File: src/rtl/dmem_pkg.sv
// Shared constants and types for the data-memory load/store initiator.
// Width codes follow RV32I funct3; the FSM encoding is kept as plain constants.
package dmem_pkg;

  localparam logic [2:0] F3_B  = 3'b000;
  localparam logic [2:0] F3_H  = 3'b001;
  localparam logic [2:0] F3_W  = 3'b010;
  localparam logic [2:0] F3_BU = 3'b100;
  localparam logic [2:0] F3_HU = 3'b101;

  localparam logic [1:0] S_IDLE = 2'd0;
  localparam logic [1:0] S_RD   = 2'd1;
  localparam logic [1:0] S_WR   = 2'd2;
  localparam logic [1:0] S_RESP = 2'd3;

  localparam int LANE_W = 8;
  localparam int HALF_W = 16;

  typedef struct packed {
    logic        we;
    logic [2:0]  f3;
    logic [31:0] wdata;
  } req_t;

  // Request is rejected without touching memory if funct3 is illegal or misaligned.
  function automatic logic req_bad(input logic we, input logic [2:0] f3,
                                   input logic [1:0] lo);
    logic illegal;
    logic misalign;
    if (we) illegal = !(f3 == F3_B || f3 == F3_H || f3 == F3_W);
    else    illegal = (f3 == 3'b011 || f3 == 3'b110 || f3 == 3'b111);
    misalign = ((f3 == F3_H || f3 == F3_HU) && lo[0]) ||
               (f3 == F3_W && lo != 2'b00);
    return illegal || misalign;
  endfunction

endpackage

File: src/rtl/dmem_lane_align.sv
// Little-endian lane steering: load extraction with extension, and sub-word
// store merge into a previously read word. Purely combinational.
module dmem_lane_align
  import dmem_pkg::*;
(
  input  logic [31:0] word_i,
  input  logic [1:0]  addr_lo_i,
  input  logic [2:0]  funct3_i,
  input  logic [31:0] wdata_i,
  output logic [31:0] ld_data_o,
  output logic [31:0] st_word_o
);

  logic [LANE_W-1:0] byte_sel;
  logic [HALF_W-1:0] half_sel;

  always_comb begin
    byte_sel = word_i[8*addr_lo_i +: LANE_W];
    half_sel = addr_lo_i[1] ? word_i[31:16] : word_i[15:0];
  end

  always_comb begin
    ld_data_o = '0;
    case (funct3_i)
      F3_B:    ld_data_o = {{24{byte_sel[LANE_W-1]}}, byte_sel};
      F3_BU:   ld_data_o = {24'd0, byte_sel};
      F3_H:    ld_data_o = {{16{half_sel[HALF_W-1]}}, half_sel};
      F3_HU:   ld_data_o = {16'd0, half_sel};
      F3_W:    ld_data_o = word_i;
      default: ld_data_o = '0;
    endcase
  end

  // Untouched lanes keep the read-back contents of the word.
  always_comb begin
    st_word_o = word_i;
    case (funct3_i)
      F3_B: st_word_o[8*addr_lo_i +: LANE_W] = wdata_i[LANE_W-1:0];
      F3_H: begin
        if (addr_lo_i[1]) st_word_o[31:16] = wdata_i[HALF_W-1:0];
        else              st_word_o[15:0]  = wdata_i[HALF_W-1:0];
      end
      default: st_word_o = wdata_i;
    endcase
  end

endmodule

File: src/rtl/dmem_access_ctrl.sv
// Multi-cycle load/store initiator: one request at a time, read-modify-write
// for sub-word stores, extended load data and an error flag on completion.
module dmem_access_ctrl
  import dmem_pkg::*;
#(
  parameter int AW = 5
) (
  input  logic          CLK,
  input  logic          RST,
  input  logic          req_valid,
  output logic          req_ready,
  input  logic          req_we,
  input  logic [2:0]    req_funct3,
  input  logic [31:0]   req_addr,
  input  logic [31:0]   req_wdata,
  output logic          rsp_valid,
  output logic [31:0]   rsp_rdata,
  output logic          rsp_err,
  output logic [AW-1:0] mem_addr,
  output logic          mem_we,
  output logic [31:0]   mem_wd,
  input  logic [31:0]   mem_rd
);

  logic [1:0]    state_q, state_d;
  req_t          req_q, req_d;
  logic [AW+1:0] addr_q, addr_d;
  logic [31:0]   buf_q, buf_d;
  logic [31:0]   rdata_q, rdata_d;
  logic          err_q, err_d;

  logic [31:0]   align_word;
  logic [31:0]   ld_data;
  logic [31:0]   st_word;
  logic          unused_addr_hi;

  // Byte addresses wrap modulo the memory size; the high bits carry no meaning.
  assign unused_addr_hi = ^req_addr[31:AW+2];

  // Loads extract straight from the read port; stores merge into the buffer.
  assign align_word = (state_q == S_RD) ? mem_rd : buf_q;

  dmem_lane_align u_align (
    .word_i    (align_word),
    .addr_lo_i (addr_q[1:0]),
    .funct3_i  (req_q.f3),
    .wdata_i   (req_q.wdata),
    .ld_data_o (ld_data),
    .st_word_o (st_word)
  );

  always_comb begin
    state_d = state_q;
    req_d   = req_q;
    addr_d  = addr_q;
    buf_d   = buf_q;
    rdata_d = rdata_q;
    err_d   = err_q;
    case (state_q)
      S_IDLE: begin
        if (req_valid) begin
          req_d   = '{we: req_we, f3: req_funct3, wdata: req_wdata};
          addr_d  = req_addr[AW+1:0];
          rdata_d = '0;
          err_d   = 1'b0;
          if (req_bad(req_we, req_funct3, req_addr[1:0])) begin
            err_d   = 1'b1;
            state_d = S_RESP;
          end else if (req_we && req_funct3 == F3_W) begin
            state_d = S_WR;
          end else begin
            state_d = S_RD;
          end
        end
      end
      S_RD: begin
        buf_d = mem_rd;
        if (req_q.we) begin
          state_d = S_WR;
        end else begin
          rdata_d = ld_data;
          state_d = S_RESP;
        end
      end
      S_WR: state_d = S_RESP;
      S_RESP: begin
        rdata_d = '0;
        err_d   = 1'b0;
        state_d = S_IDLE;
      end
      default: state_d = S_IDLE;
    endcase
  end

  always_ff @(posedge CLK) begin
    if (!RST) begin
      state_q <= S_IDLE;
      req_q   <= '0;
      addr_q  <= '0;
      buf_q   <= '0;
      rdata_q <= '0;
      err_q   <= 1'b0;
    end else begin
      state_q <= state_d;
      req_q   <= req_d;
      addr_q  <= addr_d;
      buf_q   <= buf_d;
      rdata_q <= rdata_d;
      err_q   <= err_d;
    end
  end

  assign req_ready = (state_q == S_IDLE);
  assign rsp_valid = (state_q == S_RESP);
  assign rsp_rdata = rdata_q;
  assign rsp_err   = err_q;
  assign mem_addr  = addr_q[AW+1:2];
  assign mem_we    = (state_q == S_WR);
  assign mem_wd    = mem_we ? st_word : '0;

endmodule

File: config.mk
export PLATFORM = ihp-sg13g2
export DESIGN_NAME = dmem_access_ctrl
export DESIGN_NICKNAME = d
export VERILOG_FILES = /design/src/rtl/dmem_pkg.sv /design/src/rtl/dmem_lane_align.sv /design/src/rtl/dmem_access_ctrl.sv
export SDC_FILE = /design/constraint.sdc
export NUM_CORES = 1
export LEC_CHECK = 0
export CORE_UTILIZATION = 54
export DETAILED_ROUTE_END_ITERATION = 12
export DONT_BUFFER_PORTS = 1
export PLACE_DENSITY = 0.72
export SKIP_LAST_GASP = 1
export SYNTH_ARGS = -nofsm -noshare
export SYNTH_HDL_FRONTEND = slang
export SYNTH_SLANG_ARGS = --single-unit
File: constraint.sdc
create_clock -name CLK -period 2.25 [get_ports CLK]
set_clock_uncertainty 0.05 [all_clocks]
set_input_delay 0.5625 -clock CLK [delete_from_list [all_inputs] [get_ports CLK]]
set_output_delay 0.5625 -clock CLK [all_outputs]
set_load 0.005 [all_outputs]
File: ihp-sg13g2_excerpts/config.mk
# Some lines of ihp-sg13g2/config.mk
# A value set with ?= is a default, which the design's own settings replace.
export DONT_USE_CELLS += \
sg13g2_lgcp_1 \
sg13g2_sighold \
sg13g2_slgcp_1 \
sg13g2_dfrbp_2
export IO_PLACER_V ?= Metal2
export IO_PLACER_H ?= Metal3
export MIN_ROUTING_LAYER    ?= Metal2
export MAX_ROUTING_LAYER    ?= Metal5
File: ihp-sg13g2_excerpts/tech.lef
# Some lines of ihp-sg13g2/lef/sg13g2_tech.lef
LAYER Metal1
  TYPE ROUTING ;
  DIRECTION HORIZONTAL ;
  PITCH 0.42 ;
  WIDTH 0.16 ;
END Metal1
LAYER Metal2
  TYPE ROUTING ;
  DIRECTION VERTICAL ;
  PITCH 0.48 ;
  WIDTH 0.20 ;
END Metal2
LAYER Metal3
  TYPE ROUTING ;
  DIRECTION HORIZONTAL ;
  PITCH 0.42 ;
  WIDTH 0.20 ;
END Metal3
LAYER Metal4
  TYPE ROUTING ;
  DIRECTION VERTICAL ;
  PITCH 0.48 ;
  WIDTH 0.20 ;
END Metal4
LAYER Metal5
  TYPE ROUTING ;
  DIRECTION HORIZONTAL ;
  PITCH 0.42 ;
  WIDTH 0.20 ;
END Metal5
# Some lines of ihp-sg13g2/lef/sg13g2_stdcell.lef
SITE CoreSite
  CLASS CORE ;
  SIZE 0.48 BY 3.78 ;
END CoreSite
File: ihp-sg13g2_excerpts/setRC.tcl
# Some lines of ihp-sg13g2/setRC.tcl
# Resistance in kohm and capacitance in pF, per um of wire. Final timing uses extracted values instead.
set_layer_rc -layer Metal2 -resistance 2.53519E-03 -capacitance 1.69121E-04
set_layer_rc -layer Metal3 -resistance 1.54329E-03 -capacitance 1.82832E-04
set_layer_rc -layer Metal4 -resistance 6.31424E-04 -capacitance 1.66454E-04
set_layer_rc -layer Metal5 -resistance 6.84051E-04 -capacitance 8.57431E-05
set_wire_rc -signal -resistance 2.07259E-03 -capacitance 1.73072E-04
set_wire_rc -clock -resistance 2.48603E-03 -capacitance 1.44812E-04
File: ihp-sg13g2_excerpts/cells.lib
/* Parts of the Liberty data used for synthesis and timing (excerpt, values as in the source).
   Cells: for some kinds of gate, the type with the most instances after synthesis (run 1). It also
   covers part of the worst setup path after layout (run 1). Delay tables are given for some arcs of
   that path, cut to the rows and columns near its slews and loads. Of an arc's conditions, only
   those that set its delay on the path are kept. The other tables are samples, cut to their first
   index points. Everything else is left out. */
/* ihp-sg13g2/lib/sg13g2_stdcell_typ_1p20V_25C.lib */
library (sg13g2_stdcell_typ_1p20V_25C) {
  delay_model : table_lookup;
  capacitive_load_unit (1,pf);
  leakage_power_unit : "1pW";
  time_unit : "1ns";
  voltage_unit : "1V";
  nom_temperature : 25;
  nom_voltage : 1.2;
  operating_conditions (sg13g2_stdcell_typ_1p20V_25C) {
    process : 1;
    temperature : 25;
    voltage : 1.2;
  }
  power_lut_template (POWER_7x7ds1) {
    variable_1 : input_transition_time;
    variable_2 : total_output_net_capacitance;
  }
  lu_table_template (TIMING_DELAY_7x7ds1) {
    variable_1 : input_net_transition;
    variable_2 : total_output_net_capacitance;
  }
  power_lut_template (passive_POWER_7x1ds1) {
    variable_1 : input_transition_time;
  }
  cell (sg13g2_a21oi_1) {
    area : 9.072;
    cell_leakage_power : 114.477;
    pin (Y) {
      direction : "output";
      function : "!((A1*A2)+B1)";
    }
    pin (A1) {
      direction : "input";
      capacitance : 0.00301392;
    }
    pin (A2) {
      direction : "input";
      capacitance : 0.00304949;
    }
    pin (B1) {
      direction : "input";
      capacitance : 0.00287829;
    }
  }
  cell (sg13g2_a22oi_1) {
    area : 10.8486;
    pin (Y) {
      direction : "output";
      function : "!((A1*A2)+(B1*B2))";
      timing () {
        related_pin : "B1";
        timing_sense : negative_unate;
        timing_type : combinational;
        when : "(A1 * !A2)";
        cell_rise (TIMING_DELAY_7x7ds1) {
          index_1 ("0.0186, 0.0966, 0.174, 0.3294");
          index_2 ("0.001, 0.0234");
          values ( \
            "0.0570122, 0.189285", \
            "0.0875936, 0.225227", \
            "0.108453, 0.259634", \
            "0.1374, 0.321113" \
          );
        }
      }
    }
    pin (A1) {
      direction : "input";
      capacitance : 0.00310361;
    }
    pin (A2) {
      direction : "input";
      capacitance : 0.00309569;
    }
    pin (B1) {
      direction : "input";
      capacitance : 0.00303787;
    }
    pin (B2) {
      direction : "input";
      capacitance : 0.00301539;
    }
  }
  cell (sg13g2_and2_1) {
    area : 9.072;
    cell_leakage_power : 137.61;
    pin (X) {
      direction : "output";
      function : "(A*B)";
      timing () {
        related_pin : "B";
        timing_sense : positive_unate;
        timing_type : combinational;
        cell_fall (TIMING_DELAY_7x7ds1) {
          index_1 ("0.0186, 0.0966, 0.174");
          index_2 ("0.001, 0.0234");
          values ( \
            "0.0614448, 0.117965", \
            "0.0973659, 0.155017", \
            "0.120862, 0.179861" \
          );
        }
      }
    }
    pin (A) {
      direction : "input";
      capacitance : 0.00254256;
    }
    pin (B) {
      direction : "input";
      capacitance : 0.00253612;
    }
  }
  cell (sg13g2_buf_1) {
    area : 7.2576;
    pin (X) {
      direction : "output";
      function : "A";
      timing () {
        related_pin : "A";
        timing_sense : positive_unate;
        timing_type : combinational;
        cell_rise (TIMING_DELAY_7x7ds1) {
          index_1 ("0.0186, 0.0966, 0.174, 0.3294");
          index_2 ("0.039, 0.0648");
          values ( \
            "0.158891, 0.230819", \
            "0.192875, 0.26469", \
            "0.214343, 0.286279", \
            "0.246186, 0.317797" \
          );
        }
      }
    }
    pin (A) {
      direction : "input";
      capacitance : 0.00226339;
    }
  }
  cell (sg13g2_dfrbpq_1) {
    area : 48.9888;
    cell_leakage_power : 510.516;
    pin (Q) {
      direction : "output";
      function : "IQ";
      timing () {
        related_pin : "CLK";
        timing_sense : non_unate;
        timing_type : rising_edge;
        cell_rise (TIMING_DELAY_7x7ds1) {
          index_1 ("0.0186, 0.0966");
          index_2 ("0.0234, 0.039, 0.0648");
          values ( \
            "0.221556, 0.264872, 0.336742", \
            "0.259702, 0.303134, 0.374646" \
          );
        }
      }
    }
    pin (CLK) {
      direction : "input";
      capacitance : 0.00276968;
      internal_power () {
        rise_power (passive_POWER_7x1ds1) {
          index_1 ("0.0186, 0.0966, 0.174");
          values ( \
            "0.0110468, 0.0106605, 0.0106869" \
          );
        }
      }
    }
    pin (D) {
      direction : "input";
      capacitance : 0.00141962;
    }
    pin (RESET_B) {
      direction : "input";
      capacitance : 0.00508666;
    }
    ff (IQ,IQN) {
      clear : "RESET_B'";
      clocked_on : "CLK";
      next_state : "D";
    }
  }
  cell (sg13g2_mux2_1) {
    area : 18.144;
    cell_leakage_power : 246.339;
    pin (X) {
      direction : "output";
      function : "(!S*A0)+(S*A1)";
      internal_power () {
        related_pin : "S";
        rise_power (POWER_7x7ds1) {
          index_1 ("0.0186, 0.0966, 0.174");
          index_2 ("0.001, 0.0234");
          values ( \
            "0.00907677, 0.00945737", \
            "0.00898543, 0.00934673", \
            "0.00895423, 0.00924473" \
          );
        }
      }
    }
    pin (A0) {
      direction : "input";
      capacitance : 0.00278055;
    }
    pin (A1) {
      direction : "input";
      capacitance : 0.00288461;
    }
    pin (S) {
      direction : "input";
      capacitance : 0.00505031;
    }
  }
  cell (sg13g2_mux2_2) {
    area : 19.9584;
    pin (X) {
      direction : "output";
      function : "(!S*A0)+(S*A1)";
      timing () {
        related_pin : "S";
        timing_sense : negative_unate;
        timing_type : combinational;
        when : "(A0 * !A1)";
        cell_fall (TIMING_DELAY_7x7ds1) {
          index_1 ("0.174, 0.3294, 0.6408");
          index_2 ("0.0468, 0.078");
          values ( \
            "0.293276, 0.331283", \
            "0.323874, 0.36169", \
            "0.36845, 0.406695" \
          );
        }
      }
    }
    pin (A0) {
      direction : "input";
      capacitance : 0.00277208;
    }
    pin (A1) {
      direction : "input";
      capacitance : 0.00287527;
    }
    pin (S) {
      direction : "input";
      capacitance : 0.00504218;
    }
  }
  cell (sg13g2_nand2_1) {
    area : 7.2576;
    cell_leakage_power : 81.2456;
    pin (Y) {
      direction : "output";
      function : "!(A*B)";
    }
    pin (A) {
      direction : "input";
      capacitance : 0.00288593;
    }
    pin (B) {
      direction : "input";
      capacitance : 0.00297812;
    }
  }
  cell (sg13g2_o21ai_1) {
    area : 9.072;
    pin (Y) {
      direction : "output";
      function : "!((A1+A2)*B1)";
      timing () {
        related_pin : "A2";
        timing_sense : negative_unate;
        timing_type : combinational;
        cell_fall (TIMING_DELAY_7x7ds1) {
          index_1 ("0.0186, 0.0966, 0.174");
          index_2 ("0.001, 0.0234, 0.039");
          values ( \
            "0.0393224, 0.133673, 0.19786", \
            "0.0625656, 0.168741, 0.233757", \
            "0.0752713, 0.197652, 0.26575" \
          );
        }
      }
    }
    pin (A1) {
      direction : "input";
      capacitance : 0.00337155;
    }
    pin (A2) {
      direction : "input";
      capacitance : 0.0033406;
    }
    pin (B1) {
      direction : "input";
      capacitance : 0.00320963;
    }
  }
}
Use of the excerpt's cells after synthesis (run 1)
{"cell_type": "dfrbpq_1", "count": 110, "total_area_um2": 5388.8}
{"cell_type": "and2_1", "count": 100, "total_area_um2": 907.2}
{"cell_type": "mux2_1", "count": 87, "total_area_um2": 1578.5}
{"cell_type": "a21oi_1", "count": 48, "total_area_um2": 435.5}
{"cell_type": "nand2_1", "count": 41, "total_area_um2": 297.6}
{"cell_type": "buf_1", "count": 35, "total_area_um2": 254.0}
{"cell_type": "o21ai_1", "count": 29, "total_area_um2": 263.1}
{"cell_type": "a22oi_1", "count": 22, "total_area_um2": 238.7}
{"cell_type": "mux2_2", "count": 3, "total_area_um2": 59.9}
{"cell_type": "other types (23)", "count": 161, "total_area_um2": 2008.5}
{"cell_type": "total", "count": 636, "total_area_um2": 11431.7}

Slew, load and delay along the final worst setup path (run 1)
Extracted parasitics: loads include the wires, and delays are computed at the effective capacitance, not at the whole load.
{"block": "layout_path_start", "path_type": "register to output", "launch_clock_arrival_ns": 0.2950}
{"cell_type": "dfrbpq_1", "arc": "CLK to Q", "edge_in_out": "rise to rise", "input_wire_delay_ns": 0.0000, "in_slew_ns": 0.0295, "fanout": 6, "load_cap_pF": 0.0270, "arc_delay_ns": 0.2365, "t_out_ns": 0.5315}
{"cell_type": "nand2b_2", "arc": "A_N to Y", "edge_in_out": "rise to rise", "input_wire_delay_ns": 0.0003, "in_slew_ns": 0.1151, "fanout": 7, "load_cap_pF": 0.0388, "arc_delay_ns": 0.1705, "t_out_ns": 0.7023}
{"cell_type": "buf_1", "arc": "A to X", "edge_in_out": "rise to rise", "input_wire_delay_ns": 0.0005, "in_slew_ns": 0.0978, "fanout": 7, "load_cap_pF": 0.0473, "arc_delay_ns": 0.2158, "t_out_ns": 0.9186}
{"cell_type": "mux2_2", "arc": "S to X", "edge_in_out": "rise to fall", "input_wire_delay_ns": 0.0003, "in_slew_ns": 0.1972, "fanout": 5, "load_cap_pF": 0.0486, "arc_delay_ns": 0.2996, "t_out_ns": 1.2185}
{"cell_type": "a22oi_1", "arc": "B1 to Y", "edge_in_out": "fall to rise", "input_wire_delay_ns": 0.0007, "in_slew_ns": 0.1013, "fanout": 1, "load_cap_pF": 0.0052, "arc_delay_ns": 0.1148, "t_out_ns": 1.3340}
{"cell_type": "o21ai_1", "arc": "A2 to Y", "edge_in_out": "rise to fall", "input_wire_delay_ns": 0.0000, "in_slew_ns": 0.1067, "fanout": 1, "load_cap_pF": 0.0066, "arc_delay_ns": 0.0915, "t_out_ns": 1.4256}
{"cell_type": "and2_1", "arc": "B to X", "edge_in_out": "fall to fall", "input_wire_delay_ns": 0.0001, "in_slew_ns": 0.0665, "fanout": 1, "load_cap_pF": 0.0093, "arc_delay_ns": 0.1047, "t_out_ns": 1.5303}
{"block": "layout_capture", "arrival_ns": 1.5304, "required_ns": 1.6375, "path_slack_ns": 0.1071}

==> results.sh, run 1 <==
export IMPL_grt_max_degree=112
export IMPL_min_from="rsp_rdata[0]$_SDFFE_PN0P_"
export IMPL_area_delta_synth_final_pct=11.12
export IMPL_htree_levels=4
export IMPL_place_hpwl_microns=19890
export IMPL_placed_cell_area_sq_um=11940
export IMPL_holdPathStages=2
export IMPL_slew_headroom_pct=82.94
export IMPL_dieHeight_microns=180.5
export IMPL_cts_root_buf="buf_8"
export IMPL_r2r_end="rsp_rdata[17]$_SDFFE_PN0P_"
export IMPL_final_area_sq_um=12700
export IMPL_setup_viol=0
export IMPL_ys_warn_count=1
export IMPL_dr_pass1_iters=5
export IMPL_period_share_pct=95.24
export IMPL_synth_xor_area_share_pct=0
export IMPL_dr_first_iter_drc_count=412
export IMPL_grt_pass1_wl_microns=37040
export IMPL_drc=0
export IMPL_register_area_sq_um=5389
export IMPL_synth_top_area_cell="dfrbpq_1"
export IMPL_crit_required_ns=1.64
export IMPL_crit_family="multiplexers"
export IMPL_synthTopCellsByArea="dfrbpq_1, mux2_1, and2_1, a221oi_1, a21oi_1"
export IMPL_cp_num_buf_inv=1
export IMPL_row_count=38
export IMPL_max_freq_ghz=0.4667
export IMPL_synth_seq_cells=110
export IMPL_cts_resized=0
export IMPL_hold_viol=0
export IMPL_hold_buffers=0
export IMPL_port_buffers=0
export IMPL_routed_wl_microns=25140
export IMPL_clk_pin_slew_ns=0.03
export IMPL_avgSynthCellArea_sq_um=17.98
export IMPL_drv_fanout=1
export IMPL_r2r_cells=8
export IMPL_yosys_area_share_simple_pct=15.92
export IMPL_die_area_sq_um=32580
export IMPL_synth_seq_area_share_pct=47.14
export IMPL_io_pin_count=176
export IMPL_synthMuxAreaShare_pct=15.00
export IMPL_wl_per_cell_microns=33.30
export IMPL_postRouteAntennaNets=0
export IMPL_synth_distinct_cells=32
export IMPL_tap_cells=0
export IMPL_leakagePower_nw=579.0
export IMPL_crit_chain="nand2b_2 > buf_1 > mux2_2 > a22oi_1 > o21ai_1 > and2_1"
export IMPL_rsz0062_at_grt="true"
export IMPL_peakVddDrop_mv=4.511
export IMPL_postCtsSetupRepairBufs=0
export IMPL_critPathKind="flop to output pin"
export IMPL_fin_crit_ns=2.143
export IMPL_min_to="rsp_rdata[0]$_SDFFE_PN0P_"
export IMPL_diodes=0
export IMPL_start_kind="flop"
export IMPL_cp_end_kind="output pin"
export IMPL_clock_latency_ns=0.29
export IMPL_syn_inst=636
export IMPL_hold_slack_ns=0.2538
export IMPL_multi_input_area_sq_um=5318
export IMPL_violations="max-fanout violations"
export IMPL_core_sq_um=20820
export IMPL_cap_violations=0
export IMPL_fillCellCount=1056
export IMPL_p_per_area_nw_per_um2=417.8
export IMPL_worstPathMaxFanout=7
export IMPL_avgViaCountPerCell=6.462
export IMPL_max_stage_delay_ns=0.30
export IMPL_cts_tree="done"
export IMPL_yosysTopAreaCellShare_pct=47.14
export IMPL_reg2reg_slack_ns=0.31
export IMPL_worstPathArrival_ns=1.53
export IMPL_synth_comb_area_leader="simple AND/OR/NAND/NOR gates"
export IMPL_vias=4879
export IMPL_cp_slowest_cell="mux2_2"
export IMPL_status="complete, but fails checks"
export IMPL_chipWidth_microns=180.5
export IMPL_drv_slew=0
export IMPL_fin_nets=858
export IMPL_grt_usage_pct=10.28
export IMPL_antenna_found_initial=0
export IMPL_place_gp_congestion=0.5343
export IMPL_clk_path_buf_depth=2
export IMPL_grt_pass1_vias=4756
export IMPL_synth_compound_gate_area_share_pct=15.53
export IMPL_r2r_start="state_q[1]$_SDFFE_PN0P_"
export IMPL_cts_sinks=110
export IMPL_start_util_pct=54.91
export IMPL_netlist_area_sq_um=11430
export IMPL_grt_overflow_total=0
export IMPL_final_layout_size_suffix_gt1_share_pct=7.682
export IMPL_hp_class="flop to flop"
export IMPL_cts_inserted_buffers=17
export IMPL_tightestPinTransition_ns=0.4278
## sequential cells by signal, summed over array words and instances (netlist names)
signal     count
rsp_err        1
addr_q         7
rsp_rdata     32
state_q        2
buf_q         32
req_q         36
## area by class of cell
cell class / count / share of cell area [%]
Clock inverter: 2 / 0.08569
Sequential cell: 110 / 42.42
Timing Repair Buffer: 53 / 3.085
Tie cell: 110 / 6.284
Clock buffer: 17 / 5.898
Multi-Input combinational cell: 455 / 41.86
Inverter: 8 / 0.3713
## synthesized netlist by cell type (all sizes together)
library cell,n
nor3,3
a21oi,70
mux2,90
nor4,1
nand2,42
dfrbpq,110
nand2b,29
o21ai,29
a21o,2
nor2,13
a22oi,22
a221oi,34
and3,3
or2,2
tiehi,1
or3,1
buf,62
inv,8
mux4,2
nand3,12
and2,100
## worst max path at each step
stage / start / endpoint / slack, ns / cells past startpoint
6_report: state_q[1]$_SDFFE_PN0P_ / mem_wd[26] / 0.11 / 6
5_1_grt: state_q[1]$_SDFFE_PN0P_ / mem_wd[24] / -0.001 / 6
4_1_cts: state_q[1]$_SDFFE_PN0P_ / mem_wd[16] / 0.03 / 6
3_5_place_dp: state_q[1]$_SDFFE_PN0P_ / rsp_rdata[17]$_SDFFE_PN0P_ / 0.35 / 8
3_3_place_gp: state_q[1]$_SDFFE_PN0P_ / rsp_rdata[10]$_SDFFE_PN0P_ / 0.36 / 8
2_1_floorplan: state_q[1]$_SDFFE_PN0P_ / mem_wd[20] / 0.62 / 8
## stage by stage
| step | setup TNS, ns | total power (W) | utilization (%) | worst slack, ns | instances |
|---|---|---|---|---|---|
| final | 0 | 0.005308 | 61.01 | 0.1071 | 755 |
| after global routing | -0.001250 | 0.005490 | 61.01 | -0.001250 | 755 |
| after CTS | 0 | 0.005338 | 60.97 | 0.02857 | 755 |
| after detailed placement | 0 | 0.003712 | 57.32 | 0.3450 | 736 |
| after global placement | 0 | 0.003691 | 57.32 | 0.3644 | 736 |
| after floorplan | 0 | 0.003579 | - | 0.6237 | 745 |
## cell families after synthesis
logic type / after synthesis
other cells: 1
buf+inv: 70
mux: 92
simple gates: 206
flops: 110
compound gates: 157
## placed cells by master, fill, tap and decap left out, types with 3 or more instances in the layout
cell type	netlist	routed
mux2_2	3	7
tiehi	1	110
inv_1	6	8
dfrbpq_1	110	110
buf_1	35	49
nand2b_1	28	28
a21oi_2	22	22
a21oi_1	48	48
buf_16	2	16
nand2_1	41	41
buf_2	12	4
and2_1	100	100
nor2_1	11	11
mux2_1	87	83
o21ai_1	29	29
a221oi_1	34	34
a22oi_1	22	22
and3_1	3	3
nand3_1	12	12
## per-layer routing
metal	vias up	track usage (%)	share of wire (%)	wire length, microns
Metal2	2255	27.52	53	13240
Metal3	162	14.85	42	10510
Metal4	0	0.2607	5.5	1386
Metal1	2462	-	-	-
Metal5	-	0	0	0
## worst register-to-register path, stage delays in order (launching register included)
cell,delay [ns]
dfrbpq_1,0.24
nand2b_2,0.17
buf_1,0.22
buf_2,0.21
mux2_1,0.17
mux4_1,0.19
nand3_1,0.21
buf_1,0.25
a21oi_1,0.10
## report_power, final
| group | total [W] | switching [W] | internal [W] |
|---|---|---|---|
| Clock | 0.00161 | 0.000542 | 0.00107 |
| Sequential | 0.00290 | 0.0000724 | 0.00283 |
| Combinational | 0.000797 | 0.000441 | 0.000357 |
| Total | 0.00531 | 0.00106 | 0.00425 |
(Power assumes the default switching activity.)
==> run 2: changes to the inputs <==
PLACE_DENSITY = 0.71   (was 0.72)
==> results.sh, run 2 (synthesized netlist as in run 1, its figures left out) <==
export IMPL_status="complete, but fails checks"
export IMPL_violations="max-fanout violations"
export IMPL_worstPathArrival_ns=1.54
export IMPL_grt_overflow_total=0
export IMPL_crit_required_ns=1.64
export IMPL_chipWidth_microns=180.5
export IMPL_leakagePower_nw=574.6
export IMPL_routed_wl_microns=25670
export IMPL_p_total_w=0.005353
export IMPL_grt_pass1_vias=4922
export IMPL_hp_class="flop to flop"
export IMPL_tap_cells=0
export IMPL_vias=4853
export IMPL_cap_violations=0
export IMPL_worstSetupStartpoint="state_q[1]$_SDFFE_PN0P_"
export IMPL_fin_nets=865
export IMPL_p_per_area_nw_per_um2=418.5
export IMPL_cp_slowest_cell="mux2_2"
export IMPL_cts_sinks=110
export IMPL_clk_pin_slew_ns=0.03
export IMPL_start_util_pct=54.91
export IMPL_tightestPinTransition_ns=0.4473
export IMPL_htree_levels=4
export IMPL_cts_inserted_buffers=17
export IMPL_diodes=0
export IMPL_reg2reg_slack_ns=0.37
export IMPL_area_delta_synth_final_pct=11.87
export IMPL_row_count=38
export IMPL_rsz0062_at_grt="false"
export IMPL_core_sq_um=20820
export IMPL_drv_fanout=1
export IMPL_max_stage_delay_ns=0.26
export IMPL_grt_max_degree=112
export IMPL_largest_register_ffs=36
export IMPL_drc=0
export IMPL_grt_usage_pct=10.50
export IMPL_cp_end_kind="output pin"
export IMPL_avgViaCountPerCell=6.369
export IMPL_clock_latency_ns=0.30
export IMPL_place_hpwl_microns=20410
export IMPL_cts_tree="done"
export IMPL_antenna_found_initial=0
export IMPL_dr_pass1_iters=5
export IMPL_wl_per_cell_microns=33.68
export IMPL_dr_first_iter_drc_count=414
export IMPL_slew_headroom_pct=82.16
export IMPL_worstPathMaxFanout=7
export IMPL_fin_crit_ns=2.151
export IMPL_largest_register="req_q"
export IMPL_die_area_sq_um=32580
export IMPL_place_gp_congestion=0.5421
export IMPL_crit_family="simple AND/OR/NAND/NOR gates"
export IMPL_hold_viol=0
export IMPL_final_layout_size_suffix_gt1_share_pct=7.612
export IMPL_drv_slew=0
export IMPL_peakVddDrop_mv=10.90
export IMPL_cp_num_buf_inv=1
export IMPL_dieHeight_microns=180.5
export IMPL_grt_pass1_wl_microns=37850
export IMPL_fin_util_pct=61.42
export IMPL_crit_chain="nand2b_2 > buf_1 > mux2_2 > a22oi_1 > o21ai_1 > and2_1"
export IMPL_cts_root_buf="buf_8"
export IMPL_pre_cts_slack_ns=0.3667
export IMPL_hold_slack_ns=0.2567
export IMPL_critPathKind="flop to output pin"
export IMPL_max_freq_ghz=0.4649
export IMPL_fin_setup_tns_ns=0
export IMPL_io_pin_count=176
export IMPL_r2r_start="state_q[1]$_SDFFE_PN0P_"
export IMPL_setup_viol=0
export IMPL_port_buffers=0
export IMPL_final_cell_mix="dfrbpq_1, tiehi, and2_1"
export IMPL_min_from="rsp_rdata[5]$_SDFFE_PN0P_"
export IMPL_clk_path_buf_depth=2
export IMPL_period_share_pct=95.61
export IMPL_postRouteAntennaNets=0
export IMPL_setup_slack_ns=0.09878
export IMPL_start_kind="flop"
## run 2: path summary, 6_finish.rpt
kind | end | cells after the start
worst max-delay path | mem_wd[25] | 6
worst max register to register | rsp_rdata[2]$_SDFFE_PN0P_ | 8
worst min register to register | rsp_rdata[5]$_SDFFE_PN0P_ | 2
worst min-delay path | rsp_rdata[5]$_SDFFE_PN0P_ | 2
## run 2: timing repair
item                                    CTS  global route
setup buffers                             0             2
endpoints found under the setup margin    0             8
gates resized for setup                   0             3
hold buffers                              0             0
## run 2: final cells by class
type	count	area, sq um
clock inverter	2	10.89
fill	1060	8032
timing repair buffer	60	479.0
clock buffer	17	749.3
sequential	110	5389
inverter	8	47.17
tie	110	798.3
multi-input combinational	455	5316
## run 2: per-stage QoR
step | cell area [sq um] | cells
after floorplan | 12220 | 745
after global placement | 12000 | 740
after detailed placement | 12010 | 741
after CTS | 12770 | 760
after global routing | 12790 | 762
final | 12790 | 762
## run 2: power by group
group	total, W	switching [W]	internal, W
Combinational	0.000828	0.000452	0.000376
Sequential	0.00290	0.0000727	0.00283
Clock	0.00162	0.000556	0.00107
Total	0.00535	0.00108	0.00427
## run 2: worst min-delay path: cells and delay by family (launching register included)
| family | cells | cell delay [ns] |
|---|---|---|
| flip-flops | 1 | 0.19 |
| AND/OR/NAND/NOR | 1 | 0.04 |
| AO/OA/AOI/OAI | 1 | 0.04 |
## run 2: routing by layer
metal	wire length, microns	share of wire, %	vias up	global-route usage (%)
Metal5	0	0	-	0
Metal1	-	-	2475	-
Metal4	1290	5.0	0	0.3979
Metal3	10740	42	152	15.30
Metal2	13630	53	2226	27.81
==> run 3: changes to the inputs <==
CORE_MARGIN = 35   (was default)
==> results.sh, run 3 (synthesized netlist as in run 1, its figures left out) <==
export IMPL_setup_slack_ns=0.1151
export IMPL_routed_wl_microns=28640
export IMPL_sw_frac_of_total_pct=20.51
export IMPL_clk_pin_slew_ns=0.03
export IMPL_dr_pass1_iters=4
export IMPL_fin_nets=857
export IMPL_start_kind="flop"
export IMPL_holdPathStages=2
export IMPL_dr_first_iter_drc_count=379
export IMPL_fillCellCount=1030
export IMPL_drv_slew=0
export IMPL_pre_cts_slack_ns=0.3293
export IMPL_grt_max_degree=112
export IMPL_start_util_pct=56.20
export IMPL_final_layout_size_suffix_gt1_share_pct=7.958
export IMPL_grt_pass1_vias=4858
export IMPL_vias=4937
export IMPL_largest_register="req_q"
export IMPL_drv_fanout=1
export IMPL_antenna_found_initial=0
export IMPL_final_cell_mix="dfrbpq_1, tiehi, and2_1"
export IMPL_leakagePower_nw=543.0
export IMPL_cts_root_buf="buf_8"
export IMPL_clk_path_buf_depth=2
export IMPL_tap_cells=0
export IMPL_multi_input_area_sq_um=5318
export IMPL_tightestPinTransition_ns=0.4117
export IMPL_cts_inserted_buffers=17
export IMPL_period_share_pct=94.88
export IMPL_place_gp_congestion=0.5480
export IMPL_status="complete, but fails checks"
export IMPL_reg2reg_slack_ns=0.44
export IMPL_largest_register_ffs=36
export IMPL_clock_latency_ns=0.30
export IMPL_core_sq_um=20340
export IMPL_grt_overflow_total=0
export IMPL_register_area_sq_um=5389
export IMPL_min_from="rsp_rdata[1]$_SDFFE_PN0P_"
export IMPL_die_area_sq_um=46440
export IMPL_dieHeight_microns=215.5
export IMPL_hold_buffers=0
export IMPL_avgViaCountPerCell=6.548
export IMPL_place_hpwl_microns=22780
export IMPL_crit_required_ns=1.64
export IMPL_p_per_area_nw_per_um2=421.2
export IMPL_p_total_w=0.005356
export IMPL_cp_end_kind="output pin"
export IMPL_setup_viol=0
export IMPL_r2r_cells=7
export IMPL_htree_levels=4
export IMPL_postRouteAntennaNets=0
export IMPL_worstPathArrival_ns=1.52
export IMPL_cap_violations=0
export IMPL_place_inst=735
export IMPL_fin_crit_ns=2.135
export IMPL_port_buffers=0
export IMPL_wl_per_cell_microns=37.99
export IMPL_area_delta_synth_final_pct=11.24
export IMPL_hold_viol=0
export IMPL_intPower_w=0.004257
export IMPL_io_pin_count=176
export IMPL_drc=0
export IMPL_min_to="rsp_rdata[1]$_SDFFE_PN0P_"
export IMPL_clkPwrFrac_pct=30.7
export IMPL_grt_pass1_wl_microns=40670
export IMPL_cts_tree="done"
export IMPL_critPathKind="flop to output pin"
export IMPL_max_freq_ghz=0.4684
export IMPL_fin_setup_tns_ns=0
export IMPL_power_share_sequential_pct=54.2
export IMPL_cts_sinks=110
export IMPL_p_switching_w=0.001098
export IMPL_row_count=37
export IMPL_r2r_start="state_q[1]$_SDFFE_PN0P_"
export IMPL_worstPathMaxFanout=8
export IMPL_combPwrFrac_pct=15.1
export IMPL_peakVddDrop_mv=6.295
export IMPL_rsz0062_at_grt="false"
export IMPL_slew_headroom_pct=83.58
export IMPL_r2r_end="rsp_rdata[16]$_SDFFE_PN0P_"
export IMPL_instances_no_fill=754
export IMPL_fin_util_pct=62.52
export IMPL_hp_class="flop to flop"
export IMPL_violations="max-fanout violations"
export IMPL_diodes=0
export IMPL_chipWidth_microns=215.5
export IMPL_grt_usage_pct=8.146
## run 3: how the worst max path moves through the flow
stage	startpoint	end	slack, ns	depth (start not counted)
floorplan	state_q[1]$_SDFFE_PN0P_	mem_wd[20]	0.62	8
global placement	state_q[1]$_SDFFE_PN0P_	mem_wd[28]	0.35	6
detailed placement	state_q[1]$_SDFFE_PN0P_	mem_wd[28]	0.33	6
CTS	state_q[1]$_SDFFE_PN0P_	mem_wd[26]	0.04	6
global route	req_q[32]$_SDFFE_PN0P_	mem_wd[31]	0.01	6
finish	req_q[33]$_SDFFE_PN0P_	mem_wd[6]	0.12	7
## run 3: timing repair
| action | CTS | global route |
|---|---|---|
| setup buffers | 0 | 0 |
| gates resized for setup | 1 | 5 |
| setup endpoints to repair | 1 | 7 |
## run 3: stage by stage
stage          instance area, sq um  hold slack (ns)
2_1_floorplan                 12220           0.2246
3_3_place_gp                  11950           0.2582
3_5_place_dp                  11950           0.2644
4_1_cts                       12710           0.2726
5_1_grt                       12720           0.2907
6_report                      12720           0.2609
## run 3: critical path: stages (launching register included)
cell	delay (ns)
dfrbpq_1	0.26
nor2_2	0.20
o21ai_1	0.12
a21oi_2	0.13
buf_1	0.17
buf_1	0.12
nand2_1	0.07
a21oi_1	0.16
## run 3: power by group through the flow
stage / Sequential (W) / Combinational, W / Clock, W
after detailed placement: 0.00293 / 0.000788 / 0
after floorplan: 0.00289 / 0.000690 / 0
after global routing: 0.00292 / 0.000877 / 0.00173
final: 0.00290 / 0.000807 / 0.00164
after CTS: 0.00291 / 0.000796 / 0.00166
after global placement: 0.00293 / 0.000772 / 0
## run 3: final cells by class
cell class	instances	share of cell area [%]
Sequential cell	110	42.37
Multi-Input combinational cell	455	41.82
Tie cell	110	6.278
Clock buffer	17	5.892
Timing Repair Buffer	52	3.182
Inverter	8	0.3710
Clock inverter	2	0.08560
## run 3: routing by layer
| layer | share of wire [%] | routed length, microns | track usage, % | up-vias |
|---|---|---|---|---|
| Metal5 | 0.0070 | 2 | 0 | - |
| Metal4 | 3.6 | 1035 | 0.1231 | 2 |
| Metal3 | 44 | 12460 | 12.50 | 155 |
| Metal2 | 53 | 15140 | 20.84 | 2324 |
| Metal1 | - | - | - | 2456 |
